--- src/rtl/digit_scan_ctrl_pkg.sv ---
// Shared types and constants for the multiplexed 7-segment scan controller.
// Segment codes are active-low: bit7 = dp, bits6:0 = g,f,e,d,c,b,a.
package digit_scan_ctrl_pkg;

  typedef enum logic {
    ST_BLANK = 1'b0,
    ST_SHOW  = 1'b1
  } state_t;

  localparam logic [7:0] SEG_OFF = 8'hFF;

  // Hex digit to segment pattern with the decimal point off.
  localparam logic [7:0] SEG_TABLE [16] = '{
    8'hC0, 8'hF9, 8'hA4, 8'hB0, 8'h99, 8'h92, 8'h82, 8'hF8,
    8'h80, 8'h90, 8'h88, 8'h83, 8'hC6, 8'hA1, 8'h86, 8'h8E
  };

endpackage

--- src/rtl/digit_scan_ctrl_hex7seg.sv ---
// Combinational hex nibble + decimal point to active-low segment lookup.
// The parent registers the result.
module hex7seg
  import digit_scan_ctrl_pkg::*;
(
  input  logic [3:0] i_nibble,
  input  logic       i_dp,
  output logic [7:0] o_seg
);

  // NOTE: every signal written in always_comb gets a default first, so no path leaves it unassigned and no latch is inferred.
  always_comb begin
    o_seg = SEG_TABLE[i_nibble];
    if (i_dp) o_seg[7] = 1'b0;
  end

endmodule

--- src/rtl/digit_scan_ctrl.sv ---
// Scan controller for an 8-digit multiplexed 7-segment display with
// double-buffered display data committed at frame boundaries.
module digit_scan_ctrl
  import digit_scan_ctrl_pkg::*;
#(
  parameter int DIV    = 50000,
  parameter int BLANK  = 1000,
  parameter int DIGITS = 8
) (
  input  logic        clk,
  input  logic        rst_n,
  input  logic [31:0] disp_data,
  input  logic [7:0]  dp,
  input  logic        load,
  output logic [2:0]  sel,
  output logic        sel_en,
  output logic [7:0]  seg,
  output logic        frame_tick,
  output logic        pending
);

  localparam int             CW         = (DIV > 1) ? $clog2(DIV) : 1;
  localparam logic [CW-1:0]  CNT_LAST   = CW'(DIV - 1);
  localparam logic [CW-1:0]  BLANK_LAST = CW'(BLANK - 1);
  localparam logic [2:0]     SEL_LAST   = 3'(DIGITS - 1);

  state_t        r_state, w_state_nxt;
  logic [CW-1:0] r_cnt, w_cnt_nxt;
  logic [2:0]    r_sel, w_sel_nxt;
  logic [31:0]   r_active_data, w_active_data_nxt;
  logic [7:0]    r_active_dp, w_active_dp_nxt;
  logic [31:0]   r_staged_data, w_staged_data_nxt;
  logic [7:0]    r_staged_dp, w_staged_dp_nxt;
  logic          r_pending, w_pending_nxt;
  logic          r_sel_en;
  logic [7:0]    r_seg;
  logic          r_frame_tick;
  logic          w_slot_end;
  logic          w_boundary;
  logic [3:0]    w_nibble;
  logic          w_dp_bit;
  logic [7:0]    w_seg_show;

  always_comb begin
    w_state_nxt = r_state;
    case (r_state)
      ST_BLANK: if (r_cnt == BLANK_LAST) w_state_nxt = ST_SHOW;
      ST_SHOW:  if (r_cnt == CNT_LAST)   w_state_nxt = ST_BLANK;
      default:  w_state_nxt = ST_BLANK;
    endcase
  end

  assign w_slot_end = (r_state == ST_SHOW) && (r_cnt == CNT_LAST);
  assign w_boundary = w_slot_end && (r_sel == SEL_LAST);
  assign w_cnt_nxt  = (r_cnt == CNT_LAST) ? '0 : r_cnt + 1'b1;
  assign w_sel_nxt  = !w_slot_end ? r_sel : (w_boundary ? 3'd0 : r_sel + 3'd1);

  // A load on the boundary edge bypasses staging and goes straight to active.
  always_comb begin
    w_active_data_nxt = r_active_data;
    w_active_dp_nxt   = r_active_dp;
    w_staged_data_nxt = r_staged_data;
    w_staged_dp_nxt   = r_staged_dp;
    w_pending_nxt     = r_pending;
    if (load) begin
      w_staged_data_nxt = disp_data;
      w_staged_dp_nxt   = dp;
    end
    if (w_boundary) begin
      w_pending_nxt = 1'b0;
      if (load) begin
        w_active_data_nxt = disp_data;
        w_active_dp_nxt   = dp;
      end else if (r_pending) begin
        w_active_data_nxt = r_staged_data;
        w_active_dp_nxt   = r_staged_dp;
      end
    end else if (load) begin
      w_pending_nxt = 1'b1;
    end
  end

  // Outputs are registered from next-state values so they describe the same cycle as the state.
  assign w_nibble = w_active_data_nxt[{w_sel_nxt, 2'b00} +: 4];
  assign w_dp_bit = w_active_dp_nxt[w_sel_nxt];

  hex7seg u_hex7seg (
    .i_nibble (w_nibble),
    .i_dp     (w_dp_bit),
    .o_seg    (w_seg_show)
  );

  // NOTE: sequential state uses non-blocking assignments so every register samples pre-edge values.
  always_ff @(posedge clk or negedge rst_n) begin
    if (!rst_n) begin
      r_state       <= ST_BLANK;
      r_cnt         <= '0;
      r_sel         <= '0;
      r_active_data <= '0;
      r_active_dp   <= '0;
      r_staged_data <= '0;
      r_staged_dp   <= '0;
      r_pending     <= 1'b0;
      r_sel_en      <= 1'b0;
      r_seg         <= SEG_OFF;
      r_frame_tick  <= 1'b0;
    end else begin
      r_state       <= w_state_nxt;
      r_cnt         <= w_cnt_nxt;
      r_sel         <= w_sel_nxt;
      r_active_data <= w_active_data_nxt;
      r_active_dp   <= w_active_dp_nxt;
      r_staged_data <= w_staged_data_nxt;
      r_staged_dp   <= w_staged_dp_nxt;
      r_pending     <= w_pending_nxt;
      r_sel_en      <= (w_state_nxt == ST_SHOW);
      r_seg         <= (w_state_nxt == ST_SHOW) ? w_seg_show : SEG_OFF;
      r_frame_tick  <= w_boundary;
    end
  end

  assign sel        = r_sel;
  assign sel_en     = r_sel_en;
  assign seg        = r_seg;
  assign frame_tick = r_frame_tick;
  assign pending    = r_pending;

endmodule

--- config.mk ---
export PLATFORM = ihp-sg13g2
export DESIGN_NAME = digit_scan_ctrl
export DESIGN_NICKNAME = d
export VERILOG_FILES = /design/src/rtl/digit_scan_ctrl_pkg.sv /design/src/rtl/digit_scan_ctrl_hex7seg.sv /design/src/rtl/digit_scan_ctrl.sv
export SDC_FILE = /design/constraint.sdc
export NUM_CORES = 1
export LEC_CHECK = 0
export BUFFER_PORTS_ARGS = -buffer_cell sg13g2_buf_2
export CORE_UTILIZATION = 29
export DETAILED_ROUTE_END_ITERATION = 8
export PLACE_DENSITY = 0.46
export SETUP_SLACK_MARGIN = 0.02
export SYNTH_ARGS = -nofsm -noshare
export SYNTH_HDL_FRONTEND = slang
export SYNTH_SLANG_ARGS = --single-unit
--- constraint.sdc ---
create_clock -name clk -period 4.73 [get_ports clk]
set_input_delay 0.7095 -clock clk [delete_from_list [all_inputs] [get_ports clk]]
set_output_delay 0.7095 -clock clk [all_outputs]
set_load 0.01 [all_outputs]
==> results.yml, run 1 <==
global_route:
  grt_max_degree: 17
  use_metal4_pct: 0.0451
  antenna_found_initial: 0
  grt_pass1_wl_um: 30800
  gr-max-usage-layer: "Metal2"
  grt_usage_pct: 5.59
  grt_overflow: 0
  use_metal2_pct: 12.8
  metal3_usage_pct: 9.73
  grt_pass1_vias: 4463
setup_path:
  path_class: "register to register"
  crit_path_top_delay_cell: "xnor2_1"
  crit_family: "simple AND/OR/NAND/NOR gates"
  cp_num_buf_inv: 3
  cp_max_fo: 8
  worstPathArrival_ns: 3.08
  reg2reg_from: "r_cnt[0]"
  path_cells: "and3_2 > nand4_1 > nor2_2 > xnor2_1 > inv_8 > buf_1 > mux4_1 > nand2_2 > nand2_2 > buf_1 > xnor2_1 > or3_1 > and3_1"
  r2r_slack_ns: 1.83
  crit_start: "r_cnt[0]"
  required_ns: 4.91
  setup.worst_path.end_class: "register"
  cp_slowest_stage_delay_ns: 0.59
  start_kind: "register"
cts:
  postCtsHoldBufs: 0
  cts_sinks: 110
  post_cts_resized: 0
  cts_tree: "done"
  clock_path_buffers: 2
  htreeDepth: 4
  postCtsSetupBuffers: 0
  cts_root_buf: "buf_8"
  cts_buffers: 17
  clkLatencyLatePin_ns: 0.30
  clkSlewWorstSetupHoldPaths_ns: 0.03
timing:
  tns_ns: 0
  rsz0062_at_grt: "no"
  fin_skew_ns: 0.00464
  finalCritPeriodShare_pct: 61.2
  layout_setup_ws_ns: 1.83
  finalMaxSlewViolations: 0
  worstMarginPinSlew_ns: 0.667
  period_minus_slack_ns: 2.90
  slew_headroom_pct: 73.4
  hold_slack_ns: 0.297
  setup-violations-final: 0
  drv_fanout: 1
  max_freq_mhz: 345
  hold_viol: 0
synth:
  synth_seq_cells: 110
  synth_flop_cell: "dfrbpq_1"
  syn_area_sq_mm: 0.00999
  ys.warnings.count: 1
  syn_nets: 569
  syn_inst: 526
  ys_seq_area_share_pct: 53.9
  ys_types: 38
  synth.avg_cell_area_sq_um: 19.0
power:
  powerDensity_mw_per_mm2: 193
  power_leakage_nw: 1460
  ir_drop_mv: 2.23
placed_design:
  io_buffers: 56
  dp_worst_setup_slack_ns: 1.86
  place_inst: 595
  hpwlAfterDp_um: 15700
  placed_area_sq_mm: 0.0105
  gp_congestion: 0.493
drt:
  drc: 0
  wl_um: 19800
  routedWlPerCell_um: 32.2
  vias_per_cell: 6.68
  drt_first_pass_iters: 4
  ant_nets: 0
  vias: 4104
  drt_iter0_drc: 200
cells_and_area:
  area_growth_pct: 12.4
  final_cells: 614
  final_cell_mix: "110 x dfrbpq_1, 56 x buf_2, 55 x mux2_1"
  final_area_sq_mm: 0.0112
  num-fill-cells: 2165
  drive_gt1_share_pct: 14.8
  final_common_cell: "dfrbpq_1"
  n_antenna_cell: 0
  nets: 657
worst_hold_path:
  hp-start: "r_cnt[7]"
  holdCritPathClass: "register to register"
die:
  start_util_pct: 29.7
  coreArea_sq_mm: 0.0336
  num_rows: 48
  io_pins: 57
  die_area_sq_mm: 0.0487
  die_h_um: 221
  die_x_um: 221
  n_tap_cell: 0
job:
  max-cap-violations: 0
status:
  status: "complete, but fails checks"
  violations: "fanout limit"
-- cell type report --
type                    count  area, sq um  area share [%]
multi-input cells         341         4000            35.6
clock buffers              17          749            6.67
repair buffers            103          849            7.56
clock inverters             2         10.9          0.0969
flip-flops and latches    110         5390            48.0
inverters                  41          238            2.12
-- synthesized netlist by cell type (6+ instances only) --
cell	n	area [sq um]
inv_1	39	212
nand4_1	10	109
nor3_1	6	54.4
nand2b_1	8	72.6
xnor2_1	9	131
a22oi_1	18	195
nor4_1	25	272
nand3_1	17	154
buf_4	7	102
a221oi_1	12	174
and2_1	16	145
nor2_1	34	247
dfrbpq_1	110	5390
nand2_1	27	196
nor2b_1	7	63.5
xor2_1	7	102
a21oi_1	20	181
o21ai_1	26	236
mux2_1	55	998
buf_1	11	79.8
buf_2	13	118
-- metal layers --
layer	vias to the layer above	wire (um)
Metal2	1898	9740
Metal1	2121	-
Metal3	85	9530
Metal5	-	0
Metal4	0	485
-- logic make-up after synthesis --
kind of cell / synth area share (%)
AO/OA/AOI/OAI: 8.26
XOR/XNOR: 2.32
buffers and inverters: 6.08
flip-flops: 53.9
multiplexers: 11.5
AND/OR/NAND/NOR: 17.9
-- through the flow --
stage | util (%) | total power [mW]
5_1_grt | 33.4 | 2.23
6_report | 33.4 | 2.17
3_5_place_dp | 31.1 | 1.41
3_3_place_gp | 31.1 | 1.41
4_1_cts | 33.4 | 2.18
2_1_floorplan | - | 1.36
-- worst register-to-register path, delay by kind of cell (launching register included) --
kind / cells / stage delay [ns]
AND/OR/NAND/NOR: 7 / 1.16
flip-flops: 1 / 0.22
buffers and inverters: 3 / 0.42
XOR/XNOR: 2 / 0.73
multiplexers: 1 / 0.24
-- path summary, 6_finish.rpt --
kind,to,depth (start not counted)
worst max-delay path,seg[0],13
worst min-delay path,r_cnt[7],1
worst max register to register,seg[0],13
worst min register to register,r_cnt[7],1
max in group asynchronous,r_active_dp[6],6
min in group asynchronous,r_staged_data[29],1
-- flip-flops by register name, indices dropped and copies added, names as in the netlist --
signal         cells
frame_tick         1
r_cnt             16
r_staged_dp        8
pending            1
seg                8
r_active_dp        8
r_active_data     32
r_staged_data     32
sel_en             1
sel                3
-- where the power goes --
| group | total (mW) | internal [mW] | switching [mW] |
|---|---|---|---|
| combinational | 0.102 | 0.0475 | 0.0546 |
| sequential | 1.30 | 1.28 | 0.0110 |
| clock | 0.770 | 0.508 | 0.261 |
Power figures use the tool's default switching activity.
==> inputs of run 2 (changes only) <==
--- a/config.mk
+++ b/config.mk
@@ -5,6 +5,7 @@
 export SDC_FILE = /design/constraint.sdc
 export NUM_CORES = 1
 export LEC_CHECK = 0
+export ABC_AREA = 1
 export BUFFER_PORTS_ARGS = -buffer_cell sg13g2_buf_2
 export CORE_UTILIZATION = 29
 export DETAILED_ROUTE_END_ITERATION = 8
==> constraint.sdc (replaced) <==
create_clock -name clk -period 2.7 [get_ports clk]
set_input_delay 0.405 -clock clk [delete_from_list [all_inputs] [get_ports clk]]
set_output_delay 0.405 -clock clk [all_outputs]
set_load 0.01 [all_outputs]
==> results.yml, run 2 <==
status:
  status: "complete, but fails checks"
  violations: "fanout limit"
drt:
  drt_first_pass_iters: 4
  vias_per_cell: 5.50
  wl_um: 18600
  ant_nets: 0
  wl_metal2_um: 9500
  routedWlPerCell_um: 23.0
  drc: 0
  vias: 4434
  wl_metal4_um: 233
  wl_metal3_um: 8840
  drt_iter0_drc: 172
cells_and_area:
  area_growth_pct: 12.4
  final_area_sq_mm: 0.0117
  reg_top3: "r_active_data (32), r_staged_data (32), r_cnt (16)"
  num-fill-cells: 2352
  final_common_cell: "nand2_1"
  drive_gt1_share_pct: 16.0
  nets: 849
  final_cells: 806
  n_antenna_cell: 0
  final_cell_mix: "149 x nand2_1, 121 x inv_1, 110 x dfrbpq_1"
synth:
  synth.avg_cell_area_sq_um: 14.7
  syn_nets: 747
  synth_seq_cells: 110
  ys_seq_area_share_pct: 51.9
  syn_inst: 704
  yosysTopAreaCellShare_pct: 51.9
  synth_most_common_cell: "nand2_1"
  syn_area_sq_mm: 0.0104
  synthTopCellsByArea: "dfrbpq_1 52%, nand2_1 10%, inv_1 6.2%"
  synth_common_cells: "149 x nand2_1, 119 x inv_1, 110 x dfrbpq_1, 63 x a21oi_1, 45 x o21ai_1"
  synth_area_leader_cell: "dfrbpq_1"
  ys_types: 31
  ys.warnings.count: 1
  synth_flop_cell: "dfrbpq_1"
placed_design:
  placed_area_sq_mm: 0.0109
  place_inst: 787
  hpwlAfterDp_um: 15200
  gp_congestion: 0.508
  io_buffers: 56
cts:
  cts_tree: "done"
  postCtsHoldBufs: 0
  cts_buffers: 17
  clkLatencyLatePin_ns: 0.30
  htreeDepth: 4
  clock_path_buffers: 2
  postCtsSetupBuffers: 0
  cts_sinks: 110
  post_cts_resized: 0
  cts_root_buf: "buf_8"
  clkSlewWorstSetupHoldPaths_ns: 0.03
timing:
  tns_ns: 0
  slew_headroom_pct: 82.9
  drv_fanout: 1
  rsz0062_at_grt: "no"
  finalMaxSlewViolations: 0
  setup-violations-final: 0
  fin_skew_ns: 0.00311
  max_freq_mhz: 442
  worstMarginPinSlew_ns: 0.430
  period_minus_slack_ns: 2.26
  hold_viol: 0
  finalCritPeriodShare_pct: 83.8
global_route:
  grt_pass1_wl_um: 30200
  grt_overflow: 0
  grt_pass1_vias: 4878
  grt_max_degree: 17
  grt_usage_pct: 5.13
  antenna_found_initial: 0
setup_path:
  required_ns: 2.88
  path_class: "register to register"
  reg2regPathDepth: 16
  cp_max_fo: 8
  regToRegEndpoint: "seg[0]"
  worstPathArrival_ns: 2.44
  reg2reg_from: "r_cnt[0]"
  setup.worst_path.end_class: "register"
  start_kind: "register"
  r2r_slack_ns: 0.44
worst_hold_path:
  min_to: "r_cnt[12]"
  hold_depth: 1
  hp-start: "r_cnt[12]"
  holdCritPathClass: "register to register"
power:
  power_leakage_nw: 1500
  ir_drop_mv: 5.22
  powerDensity_mw_per_mm2: 319
  total_power_mw: 3.72
die:
  die_area_sq_mm: 0.0503
  num_rows: 49
  start_util_pct: 29.7
  io_pins: 57
  die_x_um: 224
  die_h_um: 224
  coreArea_sq_mm: 0.0349
  n_tap_cell: 0
job:
  max-cap-violations: 0
==> run 2: cell types whose count changed after synthesis, sizes merged, moves of 7 or more <==
cell	previous run	this run
mux2	55	3
nor2	38	46
inv	41	127
nand4	10	2
nand2	32	174
a221oi	12	0
a21oi	20	68
and2	16	3
o21ai	26	45
nand2b	8	15
nor4	26	1
==> run 2: worst max-delay path: stages, from the launching register on <==
cell	delay (ns)
dfrbpq_1	0.21
nand2_2	0.08
nor3_2	0.15
nand2_2	0.09
nor3_2	0.10
nand4_1	0.38
nand2_1	0.19
buf_1	0.19
nor2_1	0.06
nor2_1	0.08
nand2_1	0.08
nand3_1	0.07
nand2_2	0.13
nand2_2	0.09
nand2b_2	0.11
nand3_1	0.08
nor2_2	0.05
==> run 2: cells by family (layout without fill, tap and decap cells) <==
group                  Yosys count  count (layout)  synth area share [%]
AND/OR/NAND/NOR                286             286                  22.8
buffers and inverters          161             263                  11.0
AO/OA/AOI/OAI                  133             133                  12.2
flip-flops                     110             110                  51.9
XOR/XNOR                        11              11                  1.54
multiplexers                     3               3                 0.524
==> run 2: worst max-delay path by stage <==
stage / cells after the start / start / to / slack, ns
2_1_floorplan: 14 / r_cnt[0] / seg[0] / 1.0
3_3_place_gp: 16 / r_cnt[0] / seg[0] / 0.50
3_5_place_dp: 16 / r_cnt[0] / seg[0] / 0.46
4_1_cts: 16 / r_cnt[1] / seg[0] / 0.42
5_1_grt: 18 / r_cnt[0] / seg[3] / 0.16
6_report: 16 / r_cnt[0] / seg[0] / 0.44
==> run 2: metal layers <==
metal	vias to the layer above	GRT usage [%]	part of all wire, %
Metal3	32	9.10	48
Metal1	2472	-	-
Metal2	1930	11.6	51
Metal4	0	0.0347	1.3
Metal5	-	0	0
==> run 2: final cells by class <==
class / count / area [sq um] / share of cell area, %
timing repair buffer: 117 / 960 / 8.22
sequential: 110 / 5390 / 46.2
inverter: 127 / 709 / 6.08
clock buffer: 17 / 749 / 6.42
multi-input combinational: 433 / 3850 / 33.0
clock inverter: 2 / 10.9 / 0.0933
==> run 2: stage by stage <==
step | setup WS (ns) | utilization (%) | hold WS, ns
3_5_place_dp | 0.458 | 31.2 | 0.272
3_3_place_gp | 0.500 | 31.2 | 0.271
2_1_floorplan | 0.997 | - | 0.258
6_report | 0.437 | 33.4 | 0.279
5_1_grt | 0.157 | 33.4 | 0.257
4_1_cts | 0.423 | 33.4 | 0.243
==> run 2: power breakdown <==
part	switching (mW)	total [mW]	internal [mW]
clock network	0.455	1.35	0.889
logic	0.0860	0.134	0.0484
registers	0.00799	2.24	2.23
==> inputs of run 3 (changes only) <==
--- a/config.mk
+++ b/config.mk
@@ -5,7 +5,7 @@
 export SDC_FILE = /design/constraint.sdc
 export NUM_CORES = 1
 export LEC_CHECK = 0
-export ABC_AREA = 1
+export ABC_AREA = 0
 export BUFFER_PORTS_ARGS = -buffer_cell sg13g2_buf_2
 export CORE_UTILIZATION = 29
 export DETAILED_ROUTE_END_ITERATION = 8
==> constraint.sdc (replaced) <==
create_clock -name clk -period 2.3 [get_ports clk]
set_input_delay 0.345 -clock clk [delete_from_list [all_inputs] [get_ports clk]]
set_output_delay 0.345 -clock clk [all_outputs]
set_load 0.01 [all_outputs]
==> results.yml, run 3 (synthesized netlist as in run 1, its figures left out) <==
drt:
  vias_per_cell: 6.45
  ant_nets: 0
  drt_first_pass_iters: 4
  vias: 4201
  wl_um: 19800
  drt_iter0_drc: 215
  routedWlPerCell_um: 30.4
  drc: 0
cts:
  cts_tree: "done"
  cts_buffers: 17
  clkSlewWorstSetupHoldPaths_ns: 0.03
  clock_path_buffers: 2
  cts_root_buf: "buf_8"
  clkLatencyLatePin_ns: 0.30
  cts_sinks: 110
  htreeDepth: 4
cells_and_area:
  nets: 694
  n_antenna_cell: 0
  reg_top3: "r_active_data (32), r_staged_data (32), r_cnt (16)"
  final_area_sq_mm: 0.0116
  drive_gt1_share_pct: 18.4
  final_common_cell: "dfrbpq_1"
  area_growth_pct: 16.0
  final_cell_mix: "110 x dfrbpq_1, 75 x buf_2, 64 x buf_1"
  post-route-util_pct: 34.5
job:
  max-cap-violations: 0
setup_path:
  r2r_slack_ns: 0.17
  crit_path_top_delay_cell: "or4_1"
  cp_max_fo: 7
  path_class: "register to register"
  worstPathArrival_ns: 2.28
  setup.worst_path.end_class: "register"
  required_ns: 2.46
  cp_slowest_stage_delay_ns: 0.28
  start_kind: "register"
  path_cells: "nand3_1 > or4_1 > buf_2 > nor4_1 > nor4_2 > mux4_1 > nand2_2 > nand2_2 > buf_2 > nor2_1 > o21ai_1 > a221oi_1"
power:
  power_switching_share_pct: 14.9
  p_clk_share_pct: 35.5
  p_switching_uw: 665
  total_power_mw: 4.45
  power_frac_comb_pct: 4.8
  p_seq_share_pct: 59.8
  power_leakage_nw: 1440
  powerDensity_mw_per_mm2: 384
  ir_drop_mv: 5.42
  intPower_mw: 3.79
status:
  status: "complete, but fails checks"
  violations: "fanout limit"
timing:
  slew_headroom_pct: 85.2
  drv_fanout: 1
  finalMaxSlewViolations: 0
  hold_slack_ns: 0.218
  period_minus_slack_ns: 2.13
  finalCritPeriodShare_pct: 92.4
  rsz0062_at_grt: "no"
  hold_viol: 0
  worstMarginPinSlew_ns: 0.371
  fin_skew_ns: 0.00423
  max_freq_mhz: 470
  setup-violations-final: 0
  layout_setup_ws_ns: 0.174
die:
  start_util_pct: 29.7
  coreArea_sq_mm: 0.0336
  n_tap_cell: 0
  io_pins: 57
  die_x_um: 221
  die_h_um: 221
  num_rows: 48
  die_area_sq_mm: 0.0487
placed_design:
  hpwlAfterDp_um: 15700
  gp_congestion: 0.477
  placed_area_sq_mm: 0.0107
  dp_worst_setup_slack_ns: -0.0371
  io_buffers: 56
global_route:
  grt_usage_pct: 5.58
  grt_overflow: 0
  grt_max_degree: 17
  grt_pass1_wl_um: 30800
  grt_pass1_vias: 4560
  antenna_found_initial: 0
worst_hold_path:
  holdCritPathClass: "input pin to register"
-- run 3: changes by cell type in the layout (fill, tap and decap cells not counted), moves of 21 or more --
cell / before / now
nor4_1: 1 / 22
mux2_1: 3 / 55
nand2_1: 149 / 26
a21oi_1: 63 / 20
inv_1: 121 / 41
-- run 3: power groups by stage --
stage	combinational [mW]	clock, mW	sequential (mW)
2_1_floorplan	0.123	0	2.68
3_3_place_gp	0.210	0	2.68
3_5_place_dp	0.210	0	2.68
4_1_cts	0.212	1.61	2.66
5_1_grt	0.236	1.68	2.67
6_report	0.212	1.58	2.66
-- run 3: final cells by class --
class	count	area, sq um
repair buffers	140	1160
clock buffers	17	749
inverters	41	238
multi-input cells	341	4050
clock inverters	2	10.9
fillers	2171	22000
flip-flops and latches	110	5390
-- run 3: per-layer routing --
metal	wire length, um	global-route usage (%)	vias up	part of all wire, %
Metal5	0	0	-	0
Metal4	307	0	0	1.6
Metal1	-	-	2199	-
Metal2	9790	12.5	1935	49
Metal3	9700	9.96	67	49
-- run 3: metrics by stage --
step           setup TNS (ns)  cells
2_1_floorplan               0    526
3_3_place_gp                0    618
3_5_place_dp          -0.0624    618
4_1_cts                     0    640
5_1_grt                     0    651
6_report                    0    651
-- run 3: what timing repair did --
action	CTS	global route
pin swaps	1	9
setup buffers	3	11
endpoints found under the setup margin	7	8
gates resized for setup	1	17
hold buffers	0	0
gates cloned	0	0
-- run 3: worst paths after layout --
path                                           to  cells past startpoint     startpoint
worst max-delay path                       seg[5]                     12         sel[1]
worst min-delay path            r_staged_data[10]                      3  disp_data[10]
worst max register to register             seg[5]                     12         sel[1]
worst min register to register           r_cnt[2]                      1       r_cnt[2]
max in group asynchronous               r_cnt[13]                      4          rst_n
min in group asynchronous       r_staged_data[31]                      1          rst_n
-- run 3: worst max-delay path, delay by kind of cell (launching register included) --
| family | cells | cell delay, ns |
|---|---|---|
| AOI/OAI and AO/OA | 2 | 0.22 |
| DFF | 1 | 0.25 |
| muxes | 1 | 0.22 |
| and+or+nand+nor | 7 | 1.03 |
| buffers and inverters | 2 | 0.26 |
